--- src/rtl/boot_loader_ctrl.sv ---
// Boot loader controller: holds the CPU datapath in reset while a program
// streams into instruction memory, then releases it to run from BASE_ADDR.
// Optional build macro BOOT_CHECKSUM_EN: the s_last word is a modulo-2^32
// checksum of the program words; it is not written to memory and is
// verified in a one-cycle CHECK state before release.
//
// state   | meaning
// IDLE    | after reset, waiting for start_load
// LOAD    | accepting stream words, writing them to imem
// CHECK   | comparing running sum with received checksum (checksum build only)
// RELEASE | one cycle letting the final write land
// RUN     | datapath out of reset
// ERR     | overflow or checksum mismatch, datapath held in reset
module boot_loader_ctrl #(
  parameter logic [31:0] BASE_ADDR = 32'h0000_0000,
  parameter int unsigned DEPTH     = 256
) (
  input  logic        clk,
  input  logic        rst,
  input  logic        start_load,
  input  logic        s_valid,
  input  logic [31:0] s_data,
  input  logic        s_last,
  output logic        s_ready,
  output logic        imem_we,
  output logic [31:0] imem_addr,
  output logic [31:0] imem_wdata,
  output logic        cpu_rst_n,
  output logic [31:0] boot_pc,
  output logic        busy,
  output logic        err
);

  localparam int unsigned CW = $clog2(DEPTH) + 1;
  localparam logic [CW-1:0] LAST_IDX = CW'(DEPTH - 1);

  typedef enum logic [2:0] {
    ST_IDLE    = 3'd0,
    ST_LOAD    = 3'd1,
    ST_RELEASE = 3'd2,
    ST_RUN     = 3'd3,
`ifdef BOOT_CHECKSUM_EN
    ST_ERR     = 3'd4,
    ST_CHECK   = 3'd5
`else
    ST_ERR     = 3'd4
`endif
  } state_t;

  state_t        state_q, state_d;
  logic [CW-1:0] count_q, count_d;
  logic          we_q, we_d;
  logic [31:0]   addr_q, addr_d;
  logic [31:0]   wdata_q, wdata_d;
  logic          accept;
  logic          prog_word;
`ifdef BOOT_CHECKSUM_EN
  logic [31:0]   sum_q, sum_d;
  logic [31:0]   chk_q, chk_d;
`endif

  assign accept = (state_q == ST_LOAD) && s_valid;
`ifdef BOOT_CHECKSUM_EN
  assign prog_word = accept && !s_last;
`else
  assign prog_word = accept;
`endif

  // Next-state, write-port and counter logic.
  always_comb begin
    state_d = state_q;
    count_d = count_q;
    we_d    = 1'b0;
    addr_d  = addr_q;
    wdata_d = wdata_q;
`ifdef BOOT_CHECKSUM_EN
    sum_d   = sum_q;
    chk_d   = chk_q;
`endif
    if (prog_word) begin
      we_d    = 1'b1;
      addr_d  = BASE_ADDR + (32'(count_q) << 2);
      wdata_d = s_data;
      count_d = count_q + CW'(1);
`ifdef BOOT_CHECKSUM_EN
      sum_d   = sum_q + s_data;
`endif
    end
    case (state_q)
      ST_IDLE, ST_RUN, ST_ERR: begin
        if (start_load) begin
          state_d = ST_LOAD;
          count_d = '0;
`ifdef BOOT_CHECKSUM_EN
          sum_d   = '0;
`endif
        end
      end
      ST_LOAD: begin
        if (accept) begin
          if (s_last) begin
`ifdef BOOT_CHECKSUM_EN
            state_d = ST_CHECK;
            chk_d   = s_data;
`else
            state_d = ST_RELEASE;
`endif
          end else if (count_q == LAST_IDX) begin
            state_d = ST_ERR;
          end
        end
      end
`ifdef BOOT_CHECKSUM_EN
      ST_CHECK:   state_d = (sum_q == chk_q) ? ST_RELEASE : ST_ERR;
`endif
      ST_RELEASE: state_d = ST_RUN;
      default:    state_d = ST_IDLE;
    endcase
  end

  // State and write-port registers with synchronous active-low reset.
  always_ff @(posedge clk) begin
    if (!rst) begin
      state_q <= ST_IDLE;
      count_q <= '0;
      we_q    <= 1'b0;
      addr_q  <= BASE_ADDR;
      wdata_q <= '0;
`ifdef BOOT_CHECKSUM_EN
      sum_q   <= '0;
      chk_q   <= '0;
`endif
    end else begin
      state_q <= state_d;
      count_q <= count_d;
      we_q    <= we_d;
      addr_q  <= addr_d;
      wdata_q <= wdata_d;
`ifdef BOOT_CHECKSUM_EN
      sum_q   <= sum_d;
      chk_q   <= chk_d;
`endif
    end
  end

  assign s_ready    = (state_q == ST_LOAD);
  assign imem_we    = we_q;
  assign imem_addr  = addr_q;
  assign imem_wdata = wdata_q;
  assign cpu_rst_n  = (state_q == ST_RUN);
  assign boot_pc    = BASE_ADDR;
  assign err        = (state_q == ST_ERR);
`ifdef BOOT_CHECKSUM_EN
  assign busy = (state_q == ST_LOAD) || (state_q == ST_CHECK) || (state_q == ST_RELEASE);
`else
  assign busy = (state_q == ST_LOAD) || (state_q == ST_RELEASE);
`endif

endmodule

--- config.mk ---
export PLATFORM = asap7
export DESIGN_NAME = boot_loader_ctrl
export DESIGN_NICKNAME = d
export VERILOG_FILES = /design/src/rtl/boot_loader_ctrl.sv
export SDC_FILE = /design/constraint.sdc
export NUM_CORES = 1
export LEC_CHECK = 0
export ABC_AREA = 0
export ABC_CLOCK_PERIOD_IN_PS = 330
export BUFFER_PORTS_ARGS = -buffer_cell BUFx2_ASAP7_75t_R
export CORE_ASPECT_RATIO = 0.7
export CORE_MARGIN = 2
export CORE_UTILIZATION = 45
export CORNER = BC
export DETAILED_ROUTE_END_ITERATION = 12
export HOLD_SLACK_MARGIN = 15.0
export PLACE_DENSITY = 0.85
export SLEW_MARGIN = 20
export SYNTH_ARGS = -nofsm -noshare
export SYNTH_HDL_FRONTEND = slang
export SYNTH_SLANG_ARGS = --single-unit
--- constraint.sdc ---
# times in ps, capacitances in fF
create_clock -name clk -period 330 [get_ports clk]
set_input_delay 33 -clock clk [delete_from_list [all_inputs] [get_ports clk]]
set_output_delay 33 -clock clk [all_outputs]
set_load 10 [all_outputs]
==> results of run 1 <==
[final timing paths]
check | endpoint | slack [ps] | depth (start not counted)
worst max-delay path | cpu_rst_n | 102 | 4
worst min-delay path | state_q[0] | 18 | 3
worst max register to register | imem_addr[4] | 110 | 5
worst min register to register | imem_wdata[31] | 51 | 2
[registers in the layout, summed over array words and instances, names as in the netlist]
register,count
imem_wdata,32
imem_addr,9
imem_we,1
count_q,9
state_q,3
[routing by layer]
metal  track usage [%]  vias up
M1                   -     1078
M2                12.0     1338
M3                9.78      237
M4                3.66       82
M5                2.13        0
M6                   0        0
M7                   0        -
[cells in the final DEF, fill, tap and decap left out, types with 4 or more instances in the layout]
cell,synthesis,final
BUFx2,66,83
TIELOx1,1,55
DFFHQNx1,54,54
INVx1,49,49
OA211x2,42,42
OR2x2,36,36
NAND2x1,16,16
OAI21x1,7,7
AND4x2,6,6
OR4x1,5,5
AND4x1,5,5
BUFx4,0,5
OR3x1,4,4
AND3x1,4,4
[synthesized netlist by cell type, types with 2 or more instances]
master / instances / share of area [%]
AND2x2: 3 / 0.68
AND3x1: 4 / 0.91
AND4x1: 5 / 1.3
AND4x2: 6 / 1.8
AO21x1: 3 / 0.68
BUFx2: 66 / 12
BUFx3: 3 / 0.68
BUFx6f: 4 / 1.5
DFFHQNx1: 54 / 41
INVx1: 49 / 5.6
NAND2x1: 16 / 3.6
NOR2x1: 2 / 0.45
OA211x2: 42 / 13
OAI21x1: 7 / 2.1
OR2x2: 36 / 8.2
OR2x4: 2 / 0.60
OR3x1: 4 / 0.91
OR4x1: 5 / 1.3
OR5x1: 2 / 0.60
[power groups by stage]
stage | registers [W] | clock network (W) | logic [W]
2_1_floorplan | 0.000282 | 0 | 0.000182
3_3_place_gp | 0.000285 | 0 | 0.000192
3_5_place_dp | 0.000285 | 0 | 0.000192
4_1_cts | 0.000275 | 0.000159 | 0.000193
5_1_grt | 0.000276 | 0.000166 | 0.000200
6_report | 0.000275 | 0.000157 | 0.000193
[critical path: stages, from the launching register on]
cell and delay, ps:
DFFHQNx1 64, INVx1 25, OR3x1 28, INVx1 7, BUFx2 25
[through the flow]
stage,hold slack (ps),util (%)
after global routing,16.1,52.9
after floorplan,44.1,-
after global placement,51.2,51.6
final,17.9,52.9
after CTS,16.7,52.9
after detailed placement,51.4,51.6
[cell families (layout without fill, tap and decap cells)]
family	Yosys count	count (layout)	share of synthesized area (%)
xor gates and xnor gates	2	2	0.831
and+or+nand+nor	87	87	21.1
other	1	55	0.113
buffers and inverters	124	143	20.7
DFF	54	54	40.8
AOI/OAI and AO/OA	54	54	16.4
[cell type report]
type,count,share of cell area (%)
Sequential cell,54,35.7
Tie cell,55,5.46
Multi-Input combinational cell,143,33.6
Timing Repair Buffer,85,14.1
Clock inverter,1,0.165
Clock buffer,7,2.22
Inverter,50,5.03
Tap cell,56,3.70
==> flow_summary.html, run 1 <==
<table>
<tr><th>Metric</th><th>Value</th></tr>
<tr><th colspan="2">CTS</th></tr>
<tr><td>Resized Gates After CTS</td><td>0</td></tr>
<tr><td>H-Tree Depth</td><td>2</td></tr>
<tr><td>Worst skew pair latency</td><td>44 ps</td></tr>
<tr><td>CTS tree</td><td>built</td></tr>
<tr><td>Hold buffers post-CTS</td><td>1</td></tr>
<tr><td>Clock-pin slew on the worst setup and hold paths</td><td>21 ps</td></tr>
<tr><td>Number of CTS-inserted buffers</td><td>5</td></tr>
<tr><td>Clock sink total</td><td>54</td></tr>
<tr><td>Number of buffers on the longest clock path</td><td>2</td></tr>
<tr><td>Number of buffers added for setup after CTS</td><td>0</td></tr>
<tr><td>Clock Root Buffer</td><td>BUFx4</td></tr>
<tr><th colspan="2">Route</th></tr>
<tr><td>M2 Routed Length</td><td>between 300 and 400 um</td></tr>
<tr><td>DRC viols</td><td>0</td></tr>
<tr><td>Vias per std cell</td><td>between 6 and 7</td></tr>
<tr><td>Overall routed net length</td><td>833 um</td></tr>
<tr><td>Wire length on M4</td><td>107 um</td></tr>
<tr><td>M3 wire length</td><td>335 um</td></tr>
<tr><td>Routed wire length per instance</td><td>1.85 um</td></tr>
<tr><td>Uppermost routed layer</td><td>M5</td></tr>
<tr><td>Vias post-DR</td><td>~2700</td></tr>
<tr><td>Length of the first detailed-routing pass in iterations</td><td>2</td></tr>
<tr><td>Antenna violation net count after detailed routing</td><td>0</td></tr>
<tr><td>DR iter-0 viols</td><td>52</td></tr>
<tr><th colspan="2">Final layout</th></tr>
<tr><td>Cell area after layout</td><td>between 40 and 50 sq um</td></tr>
<tr><td>Fill cell count</td><td>459</td></tr>
<tr><td>Net count reported at finish</td><td>431</td></tr>
<tr><td>Synth-to-layout area growth</td><td>14.2%</td></tr>
<tr><td>Ant. Diodes</td><td>0</td></tr>
<tr><td>Share of final-layout standard cells stronger than drive strength 1</td><td>47.1%</td></tr>
<tr><td>Post-layout instance count excluding filler cells</td><td>around 450</td></tr>
<tr><td>Sequential cell area</td><td>~16 sq um</td></tr>
<tr><td>Area of the multi-input gates</td><td>14.8 sq um</td></tr>
<tr><th colspan="2">Min path</th></tr>
<tr><td>Worst hold path type</td><td>in -&gt; reg</td></tr>
<tr><td>Hold path startpoint</td><td>start_load</td></tr>
<tr><th colspan="2">Outcome</th></tr>
<tr><td>Run status</td><td>finished, final reports clean</td></tr>
<tr><th colspan="2">Setup path</th></tr>
<tr><td>Beginning of the worst register-to-register path</td><td>state_q[0]</td></tr>
<tr><td>Sort of element at the end of the critical path</td><td>primary output</td></tr>
<tr><td>Critical path required time</td><td>297 ps</td></tr>
<tr><td>Startpoint Class</td><td>flip-flop</td></tr>
<tr><td>Data arrival at the endpoint of the critical path</td><td>195 ps</td></tr>
<tr><td>Highest net fanout along the worst path</td><td>11</td></tr>
<tr><td>Worst setup startpoint</td><td>state_q[2]</td></tr>
<tr><td>Kind of critical path</td><td>reg -&gt; out</td></tr>
<tr><th colspan="2">Pwr</th></tr>
<tr><td>Power density relative to cell area</td><td>14200 nW/um^2</td></tr>
<tr><td>Pleak</td><td>27.6 nW</td></tr>
<tr><td>Clock network power share</td><td>between 20% and 30%</td></tr>
<tr><td>Cell internal power dissipation</td><td>0.000398 W</td></tr>
<tr><td>Total power after layout</td><td>0.000625 W</td></tr>
<tr><td>Net switching power</td><td>0.000227 W</td></tr>
<tr><td>Relative contribution of sequential cells to total power</td><td>around 44%</td></tr>
<tr><td>Logic gate share of total power</td><td>30.9%</td></tr>
<tr><td>Worst ir drop on vdd</td><td>0.00591 V</td></tr>
<tr><td>Switching share of power</td><td>36.4%</td></tr>
<tr><th colspan="2">Logic synthesis</th></tr>
<tr><td>Post-synthesis cell area</td><td>between 30 and 40 sq um</td></tr>
<tr><td>Yosys warns</td><td>1</td></tr>
<tr><td>Fraction of registers with async set/reset</td><td>0%</td></tr>
<tr><td>Mean area per synthesized cell</td><td>0.120 sq um</td></tr>
<tr><td>Count of unique library cells instantiated by Yosys</td><td>28</td></tr>
<tr><td>Commonest register cell after synthesis</td><td>DFFHQNx1</td></tr>
<tr><td>Flip-flop and latch count after synthesis</td><td>54</td></tr>
<tr><td>Number of standard cells after synthesis</td><td>roughly 320</td></tr>
<tr><td>Post-synthesis sequential area ratio</td><td>about two fifths</td></tr>
<tr><th colspan="2">Timing</th></tr>
<tr><td>Final hold viol count</td><td>0</td></tr>
<tr><td>Clock tree skew after final layout</td><td>3.18 ps</td></tr>
<tr><td>Highest attainable clock frequency</td><td>4380 MHz</td></tr>
<tr><td>Minimum clock period after layout</td><td>between 200 and 250 ps</td></tr>
<tr><td>Final cycle utilization of the critical path</td><td>69.1%</td></tr>
<tr><td>Endpoints failing setup</td><td>0</td></tr>
<tr><td>Final total negative setup slack</td><td>0 ps</td></tr>
<tr><td>Max-slew violation count</td><td>0</td></tr>
<tr><td>RSZ-0062 raised after global routing</td><td>false</td></tr>
<tr><td>Transition time at the pin with the least slew margin</td><td>120 ps</td></tr>
<tr><td>Slew margin rel.</td><td>roughly 62%</td></tr>
<tr><td>Final setup slack of the worst path</td><td>102 ps</td></tr>
<tr><th colspan="2">Floorplan</th></tr>
<tr><td>Top-Level Pins</td><td>between 100 and 150</td></tr>
<tr><td>Width of the die</td><td>15.1 um</td></tr>
<tr><td>Number of cell rows</td><td>28</td></tr>
<tr><td>Die outline height</td><td>11.7 um</td></tr>
<tr><td>Std-Cell Core Area</td><td>83.3 sq um</td></tr>
<tr><td>Initial core utilization</td><td>46.3%</td></tr>
<tr><td>Die footprint</td><td>177 sq um</td></tr>
<tr><th colspan="2">Placed design</th></tr>
<tr><td>HPWL after detailed placement</td><td>672 um</td></tr>
<tr><td>Final weighted congestion in routability-driven placement</td><td>0.530</td></tr>
<tr><td>Area post-placement</td><td>43.0 sq um</td></tr>
<tr><td>Cell count after placement</td><td>442</td></tr>
<tr><td>Worst slack at placement</td><td>107 ps</td></tr>
<tr><td>Number of buffer cells added on primary ports</td><td>~80</td></tr>
<tr><th colspan="2">Global route</th></tr>
<tr><td>Final global-route overflow total</td><td>0</td></tr>
<tr><td>Vias in the first global route</td><td>about 2500</td></tr>
<tr><td>Total track usage</td><td>under 10%</td></tr>
<tr><td>First-pass GRT wire length</td><td>1300 um</td></tr>
<tr><td>Largest net degree at the start of global routing</td><td>55</td></tr>
<tr><th colspan="2">Flow run</th></tr>
<tr><td>Reported max-cap violation count</td><td>0</td></tr>
</table>
(Power assumes the default switching activity.)
==> inputs of run 2 (changes only) <==
--- a/config.mk
+++ b/config.mk
@@ -5,8 +5,8 @@
 export SDC_FILE = /design/constraint.sdc
 export NUM_CORES = 1
 export LEC_CHECK = 0
-export ABC_AREA = 0
-export ABC_CLOCK_PERIOD_IN_PS = 330
+export ABC_AREA = 1
+export ABC_CLOCK_PERIOD_IN_PS = 220
 export BUFFER_PORTS_ARGS = -buffer_cell BUFx2_ASAP7_75t_R
 export CORE_ASPECT_RATIO = 0.7
 export CORE_MARGIN = 2
@@ -14,7 +14,7 @@
 export CORNER = BC
 export DETAILED_ROUTE_END_ITERATION = 12
 export HOLD_SLACK_MARGIN = 15.0
-export PLACE_DENSITY = 0.85
+export PLACE_DENSITY = 0.84
 export SLEW_MARGIN = 20
 export SYNTH_ARGS = -nofsm -noshare
 export SYNTH_HDL_FRONTEND = slang
==> constraint.sdc (replaced) <==
# times in ps, capacitances in fF
create_clock -name clk -period 220 [get_ports clk]
set_input_delay 22 -clock clk [delete_from_list [all_inputs] [get_ports clk]]
set_output_delay 22 -clock clk [all_outputs]
set_load 10 [all_outputs]
==> flow_summary.html, run 2 <==
<table>
<tr><th>Metric</th><th>Value</th></tr>
<tr><th colspan="2">Outcome</th></tr>
<tr><td>Run status</td><td>finished, final reports clean</td></tr>
<tr><th colspan="2">Logic synthesis</th></tr>
<tr><td>Area share of the largest cell type after synthesis</td><td>between 30% and 40%</td></tr>
<tr><td>Post-synthesis cell area</td><td>39.4 sq um</td></tr>
<tr><td>Count of unique library cells instantiated by Yosys</td><td>26</td></tr>
<tr><td>Main area contributors after synthesis</td><td>DFFHQNx1 (40%), OA21x2 (19%), BUFx2 (11%), INVx1 (6.2%), NAND2x1 (3.1%)</td></tr>
<tr><td>Fraction of registers with async set/reset</td><td>0%</td></tr>
<tr><td>Yosys warns</td><td>1</td></tr>
<tr><td>Flip-flop and latch count after synthesis</td><td>54</td></tr>
<tr><td>Mean area per synthesized cell</td><td>between 0.1 and 0.15 sq um</td></tr>
<tr><td>Number of standard cells after synthesis</td><td>approximately 330</td></tr>
<tr><td>Cell taking the most area after synthesis</td><td>DFFHQNx1</td></tr>
<tr><td>Top-count cell post-synth</td><td>OA21x2</td></tr>
<tr><td>Commonest register cell after synthesis</td><td>DFFHQNx1</td></tr>
<tr><td>Ranking of synthesized cells by instance count</td><td>OA21x2 (75), BUFx2 (60), INVx1 (56)</td></tr>
<tr><td>Post-synthesis sequential area ratio</td><td>~40%</td></tr>
<tr><th colspan="2">Setup path</th></tr>
<tr><td>Data arrival at the endpoint of the critical path</td><td>~190 ps</td></tr>
<tr><td>Critical path required time</td><td>198 ps</td></tr>
<tr><td>Kind of critical path</td><td>reg -&gt; out</td></tr>
<tr><td>Startpoint Class</td><td>flip-flop</td></tr>
<tr><td>Sort of element at the end of the critical path</td><td>primary output</td></tr>
<tr><td>Highest net fanout along the worst path</td><td>10</td></tr>
<tr><th colspan="2">Placed design</th></tr>
<tr><td>HPWL after detailed placement</td><td>~730 um</td></tr>
<tr><td>Cell count after placement</td><td>459</td></tr>
<tr><td>Number of buffer cells added on primary ports</td><td>82</td></tr>
<tr><td>Final weighted congestion in routability-driven placement</td><td>0.577</td></tr>
<tr><td>Area post-placement</td><td>44.4 sq um</td></tr>
<tr><th colspan="2">CTS</th></tr>
<tr><td>Number of buffers on the longest clock path</td><td>2</td></tr>
<tr><td>Number of buffers added for setup after CTS</td><td>0</td></tr>
<tr><td>Clock Root Buffer</td><td>BUFx4</td></tr>
<tr><td>Clock-pin slew on the worst setup and hold paths</td><td>22 ps</td></tr>
<tr><td>Worst skew pair latency</td><td>approximately 43 ps</td></tr>
<tr><td>H-Tree Depth</td><td>2</td></tr>
<tr><td>Clock sink total</td><td>54</td></tr>
<tr><td>Number of CTS-inserted buffers</td><td>5</td></tr>
<tr><td>CTS tree</td><td>built</td></tr>
<tr><th colspan="2">Timing</th></tr>
<tr><td>Clock tree skew after final layout</td><td>2.84 ps</td></tr>
<tr><td>Transition time at the pin with the least slew margin</td><td>between 70 and 80 ps</td></tr>
<tr><td>Max-slew violation count</td><td>0</td></tr>
<tr><td>Minimum clock period after layout</td><td>212 ps</td></tr>
<tr><td>Final cycle utilization of the critical path</td><td>between 90% and 100%</td></tr>
<tr><td>Final hold viol count</td><td>0</td></tr>
<tr><td>Slew margin rel.</td><td>75.6%</td></tr>
<tr><td>Final total negative setup slack</td><td>0 ps</td></tr>
<tr><td>RSZ-0062 raised after global routing</td><td>false</td></tr>
<tr><td>Highest attainable clock frequency</td><td>4710 MHz</td></tr>
<tr><td>Endpoints failing setup</td><td>0</td></tr>
<tr><th colspan="2">Floorplan</th></tr>
<tr><td>Std-Cell Core Area</td><td>between 80 and 90 sq um</td></tr>
<tr><td>Die outline height</td><td>11.8 um</td></tr>
<tr><td>Die footprint</td><td>180 sq um</td></tr>
<tr><td>Number of cell rows</td><td>28</td></tr>
<tr><td>Width of the die</td><td>15.2 um</td></tr>
<tr><td>Top-Level Pins</td><td>138</td></tr>
<tr><td>Initial core utilization</td><td>46.9%</td></tr>
<tr><th colspan="2">Route</th></tr>
<tr><td>Antenna violation net count after detailed routing</td><td>0</td></tr>
<tr><td>DRC viols</td><td>0</td></tr>
<tr><td>Length of the first detailed-routing pass in iterations</td><td>4</td></tr>
<tr><td>DR iter-0 viols</td><td>slightly below 60</td></tr>
<tr><td>Vias post-DR</td><td>3144</td></tr>
<tr><td>Vias per std cell</td><td>5.56</td></tr>
<tr><td>Overall routed net length</td><td>989 um</td></tr>
<tr><td>Routed wire length per instance</td><td>1.75 um</td></tr>
<tr><th colspan="2">Final layout</th></tr>
<tr><td>Largest register FFs</td><td>32</td></tr>
<tr><td>Share of final-layout standard cells stronger than drive strength 1</td><td>54.4%</td></tr>
<tr><td>Highest-count cells in the layout ignoring fill and taps</td><td>BUFx2 (181), OA21x2 (75), INVx1 (56), TIELOx1 (55), DFFHQNx1 (54)</td></tr>
<tr><td>Fill cell count</td><td>450</td></tr>
<tr><td>Commonest non-fill, non-tap cell in the layout</td><td>BUFx2</td></tr>
<tr><td>Post-route core utilization</td><td>62.4%</td></tr>
<tr><td>Net count reported at finish</td><td>about 550</td></tr>
<tr><td>Ant. Diodes</td><td>0</td></tr>
<tr><td>Synth-to-layout area growth</td><td>33.1%</td></tr>
<tr><td>Post-layout instance count excluding filler cells</td><td>565</td></tr>
<tr><td>Cell area after layout</td><td>52.4 sq um</td></tr>
<tr><th colspan="2">Pwr</th></tr>
<tr><td>Worst ir drop on vdd</td><td>0.0114 V</td></tr>
<tr><td>Power density relative to cell area</td><td>around 30000 nW/um^2</td></tr>
<tr><td>Pleak</td><td>around 32 nW</td></tr>
<tr><th colspan="2">Flow run</th></tr>
<tr><td>Reported max-cap violation count</td><td>0</td></tr>
<tr><th colspan="2">Min path</th></tr>
<tr><td>Worst hold path type</td><td>in -&gt; reg</td></tr>
<tr><th colspan="2">Global route</th></tr>
<tr><td>Vias in the first global route</td><td>between 3000 and 4000</td></tr>
<tr><td>Final global-route overflow total</td><td>0</td></tr>
<tr><td>Total track usage</td><td>6.58%</td></tr>
<tr><td>Largest net degree at the start of global routing</td><td>40</td></tr>
<tr><td>First-pass GRT wire length</td><td>1540 um</td></tr>
</table>
## run 2: layer usage
metal	wire length (um)	global-route usage [%]	share of wire [%]
M3	447	13.3	45
M5	61	2.21	6.2
M2	363	13.1	37
M4	116	3.45	12
M6	0	0	0
M7	0	0	0
## run 2: worst max-delay path: stages (launching register included)
cell      delay, ps
DFFHQNx1         57
NAND2x2          19
NOR2x2           19
AO21x1           22
BUFx2            25
## run 2: path summary, 6_finish.rpt
check	start	cells past startpoint	to	slack, ps
setup / recovery	state_q[2]	4	busy	8
hold / removal	s_data[9]	4	imem_wdata[9]	16
setup reg to reg	state_q[1]	5	imem_wdata[25]	15
hold reg to reg	imem_addr[9]	1	imem_addr[9]	36
## run 2: final cells by class
cell class	count	area (sq um)	share of cell area [%]
flip-flops and latches	54	15.7	30.0
multi-input cells	149	15.6	29.8
repair buffers	183	13.4	25.5
inverters	60	2.73	5.20
tie cells	55	2.41	4.59
well taps	56	1.63	3.11
clock buffers	8	0.933	1.78
## run 2: cell families (layout without fill, tap and decap cells)
kind of cell           Yosys count  count (layout)  share of synthesized area, %
AOI/OAI and AO/OA              102             102                          27.2
other                            1              55                         0.111
DFF                             54              54                          40.0
buffers and inverters          128             251                          20.3
and+or+nand+nor                 47              47                          12.5
## run 2: what timing repair did
item	4_1_cts	5_1_grt
gates resized for setup	0	0
hold buffers	96	2
hold endpoints to repair	42	2
## run 2: stage by stage
stage          hold WS [ps]  power (W)  worst slack, ps
2_1_floorplan          22.0    0.00121             37.7
3_3_place_gp           35.9    0.00129             31.6
3_5_place_dp           36.3    0.00130             28.2
4_1_cts                15.1    0.00157             9.29
5_1_grt                15.1    0.00161             1.47
6_report               15.5    0.00157             7.88
## run 2: report_power, final
group	switching, W	leakage (nW)	internal, W
logic	0.000546	22.1	0.000279
registers	0.0000366	8.85	0.000491
clock network	0.000114	0.739	0.000102
total	0.000697	31.7	0.000872
==> inputs of run 3 (changes only) <==
--- a/config.mk
+++ b/config.mk
@@ -10,11 +10,10 @@
 export BUFFER_PORTS_ARGS = -buffer_cell BUFx2_ASAP7_75t_R
 export CORE_ASPECT_RATIO = 0.7
 export CORE_MARGIN = 2
-export CORE_UTILIZATION = 45
+export CORE_UTILIZATION = 36
 export CORNER = BC
 export DETAILED_ROUTE_END_ITERATION = 12
 export HOLD_SLACK_MARGIN = 15.0
-export PLACE_DENSITY = 0.84
 export SLEW_MARGIN = 20
 export SYNTH_ARGS = -nofsm -noshare
 export SYNTH_HDL_FRONTEND = slang
==> flow_summary.html, run 3 (synthesized netlist as in run 2, its figures left out) <==
<table>
<tr><th>Metric</th><th>Value</th></tr>
<tr><th colspan="2">Timing</th></tr>
<tr><td>Slew margin rel.</td><td>75.3%</td></tr>
<tr><td>Max-slew violation count</td><td>0</td></tr>
<tr><td>Minimum clock period after layout</td><td>213 ps</td></tr>
<tr><td>Highest attainable clock frequency</td><td>4710 MHz</td></tr>
<tr><td>Endpoints failing setup</td><td>0</td></tr>
<tr><td>Transition time at the pin with the least slew margin</td><td>just under 80 ps</td></tr>
<tr><td>Final total negative setup slack</td><td>0 ps</td></tr>
<tr><td>Final cycle utilization of the critical path</td><td>96.6%</td></tr>
<tr><td>Clock tree skew after final layout</td><td>4.30 ps</td></tr>
<tr><td>Final setup slack of the worst path</td><td>7.48 ps</td></tr>
<tr><td>Final hold viol count</td><td>0</td></tr>
<tr><td>RSZ-0062 raised after global routing</td><td>false</td></tr>
<tr><th colspan="2">Final layout</th></tr>
<tr><td>Share of final-layout standard cells stronger than drive strength 1</td><td>54.6%</td></tr>
<tr><td>Post-route core utilization</td><td>50.6%</td></tr>
<tr><td>Synth-to-layout area growth</td><td>33.5%</td></tr>
<tr><td>Ant. Diodes</td><td>0</td></tr>
<tr><td>Largest register FFs</td><td>32</td></tr>
<tr><td>Commonest non-fill, non-tap cell in the layout</td><td>BUFx2</td></tr>
<tr><td>Highest-count cells in the layout ignoring fill and taps</td><td>BUFx2 (183), OA21x2 (75), INVx1 (56), TIELOx1 (55), DFFHQNx1 (54)</td></tr>
<tr><td>Net count reported at finish</td><td>548</td></tr>
<tr><td>Post-layout instance count excluding filler cells</td><td>573</td></tr>
<tr><td>Fill cell count</td><td>563</td></tr>
<tr><th colspan="2">Floorplan</th></tr>
<tr><td>Width of the die</td><td>16.5 um</td></tr>
<tr><td>Initial core utilization</td><td>between 30% and 40%</td></tr>
<tr><td>Die footprint</td><td>211 sq um</td></tr>
<tr><td>Number of cell rows</td><td>31</td></tr>
<tr><td>Die outline height</td><td>12.8 um</td></tr>
<tr><td>Top-Level Pins</td><td>138</td></tr>
<tr><td>Std-Cell Core Area</td><td>104 sq um</td></tr>
<tr><th colspan="2">Route</th></tr>
<tr><td>M3 wire length</td><td>418 um</td></tr>
<tr><td>Vias per std cell</td><td>between 5 and 6</td></tr>
<tr><td>Length of the first detailed-routing pass in iterations</td><td>2</td></tr>
<tr><td>Vias post-DR</td><td>3139</td></tr>
<tr><td>M2 Routed Length</td><td>409 um</td></tr>
<tr><td>Overall routed net length</td><td>approximately 1000 um</td></tr>
<tr><td>Antenna violation net count after detailed routing</td><td>0</td></tr>
<tr><td>Wire length on M4</td><td>116 um</td></tr>
<tr><td>DRC viols</td><td>0</td></tr>
<tr><td>DR iter-0 viols</td><td>67</td></tr>
<tr><td>Routed wire length per instance</td><td>1.75 um</td></tr>
<tr><th colspan="2">Setup path</th></tr>
<tr><td>Highest cell delay on the worst timing path</td><td>60 ps</td></tr>
<tr><td>Critical path's slowest cell</td><td>DFFHQNx1</td></tr>
<tr><td>Chain of cells forming the critical path</td><td>NAND2x2, NOR2x2, AO21x1, BUFx2</td></tr>
<tr><td>Startpoint Class</td><td>flip-flop</td></tr>
<tr><td>Data arrival at the endpoint of the critical path</td><td>191 ps</td></tr>
<tr><td>Highest net fanout along the worst path</td><td>10</td></tr>
<tr><td>Critical path required time</td><td>198 ps</td></tr>
<tr><td>Kind of critical path</td><td>reg -&gt; out</td></tr>
<tr><td>Sort of element at the end of the critical path</td><td>primary output</td></tr>
<tr><th colspan="2">Pwr</th></tr>
<tr><td>Switching share of power</td><td>about 45%</td></tr>
<tr><td>Total power after layout</td><td>0.00154 W</td></tr>
<tr><td>Net switching power</td><td>approximately 0.00070 W</td></tr>
<tr><td>Pleak</td><td>about 32 nW</td></tr>
<tr><td>Relative contribution of sequential cells to total power</td><td>34.1%</td></tr>
<tr><td>Cell internal power dissipation</td><td>0.000845 W</td></tr>
<tr><td>Clock network power share</td><td>12.0%</td></tr>
<tr><td>Worst ir drop on vdd</td><td>0.00498 V</td></tr>
<tr><td>Power density relative to cell area</td><td>roughly 29000 nW/um^2</td></tr>
<tr><td>Logic gate share of total power</td><td>53.9%</td></tr>
<tr><th colspan="2">Global route</th></tr>
<tr><td>GR M3 Demand/Resource</td><td>10.1%</td></tr>
<tr><td>M2 Use GR</td><td>12.0%</td></tr>
<tr><td>Largest net degree at the start of global routing</td><td>40</td></tr>
<tr><td>Vias in the first global route</td><td>3044</td></tr>
<tr><td>Final global-route overflow total</td><td>0</td></tr>
<tr><td>Fraction of M4 tracks used by global routing</td><td>3.51%</td></tr>
<tr><td>Busiest grt layer</td><td>M2</td></tr>
<tr><td>Total track usage</td><td>5.60%</td></tr>
<tr><td>First-pass GRT wire length</td><td>1530 um</td></tr>
<tr><th colspan="2">CTS</th></tr>
<tr><td>Clock-pin slew on the worst setup and hold paths</td><td>24 ps</td></tr>
<tr><td>H-Tree Depth</td><td>2</td></tr>
<tr><td>Clock sink total</td><td>54</td></tr>
<tr><td>CTS tree</td><td>built</td></tr>
<tr><td>Clock Root Buffer</td><td>BUFx4</td></tr>
<tr><td>Number of CTS-inserted buffers</td><td>5</td></tr>
<tr><td>Number of buffers on the longest clock path</td><td>2</td></tr>
<tr><td>Worst skew pair latency</td><td>46 ps</td></tr>
<tr><td>Resized Gates After CTS</td><td>0</td></tr>
<tr><th colspan="2">Outcome</th></tr>
<tr><td>Run status</td><td>finished, final reports clean</td></tr>
<tr><th colspan="2">Placed design</th></tr>
<tr><td>Worst slack at placement</td><td>26.5 ps</td></tr>
<tr><td>Final weighted congestion in routability-driven placement</td><td>0.561</td></tr>
<tr><td>Number of buffer cells added on primary ports</td><td>82</td></tr>
<tr><td>Cell count after placement</td><td>465</td></tr>
<tr><td>HPWL after detailed placement</td><td>726 um</td></tr>
<tr><th colspan="2">Min path</th></tr>
<tr><td>Worst hold path type</td><td>in -&gt; reg</td></tr>
<tr><th colspan="2">Flow run</th></tr>
<tr><td>Reported max-cap violation count</td><td>0</td></tr>
</table>
==> run 3: cell types whose count changed in the layout (fill, tap and decap cells not counted) <==
cell	delta
BUFx12	-1
INVx3	+1
BUFx2	+2
==> run 3: area by class of cell <==
| cell class | instances | area [sq um] | area share (%) |
|---|---|---|---|
| Multi-Input combinational cell | 149 | 15.6 | 29.7 |
| Timing Repair Buffer | 186 | 13.6 | 25.9 |
| Inverter | 60 | 2.73 | 5.18 |
| Tie cell | 55 | 2.41 | 4.57 |
| Sequential cell | 54 | 15.7 | 29.9 |
| Clock buffer | 6 | 0.627 | 1.19 |
| Clock inverter | 1 | 0.0729 | 0.139 |
| Tap cell | 62 | 1.81 | 3.44 |
==> run 3: worst paths after layout <==
kind / from / end / slack (ps) / cells past startpoint
setup / recovery: state_q[1] / busy / 7 / 4
hold / removal: s_valid / count_q[0] / 17 / 4
setup reg to reg: state_q[0] / imem_wdata[13] / 10 / 6
hold reg to reg: imem_addr[8] / imem_addr[8] / 36 / 1
==> run 3: timing repair <==
item | CTS | global route
hold buffers | 101 | 0
endpoints found under the hold margin | 42 | 0
setup buffers | 0 | 0
==> run 3: metal layers <==
metal	up-vias	share of wire (%)
M1	1288	-
M2	1578	41
M3	199	42
M4	74	12
M5	0	5.5
M6	0	0
M7	-	0
==> run 3: power by group through the flow <==
stage / clock [W] / combinational, W / sequential (W)
after floorplan: 0 / 0.000676 / 0.000538
after global placement: 0 / 0.000755 / 0.000543
after detailed placement: 0 / 0.000756 / 0.000543
after CTS: 0.000192 / 0.000832 / 0.000526
after global routing: 0.000201 / 0.000861 / 0.000530
final: 0.000185 / 0.000833 / 0.000527
==> run 3: critical path, delay by kind of cell, from the launching register on <==
kind / cells / cell delay, ps
AND/OR/NAND/NOR: 2 / 37
buffers and inverters: 1 / 25
AO/OA/AOI/OAI: 1 / 21
flip-flops: 1 / 60
==> run 3: metrics by stage <==
| stage | hold slack (ps) | instance area, sq um |
|---|---|---|
| 2_1_floorplan | 22.0 | 41.8 |
| 3_3_place_gp | 35.9 | 44.5 |
| 3_5_place_dp | 36.3 | 44.5 |
| 4_1_cts | 16.2 | 52.6 |
| 5_1_grt | 16.1 | 52.6 |
| 6_report | 16.8 | 52.6 |
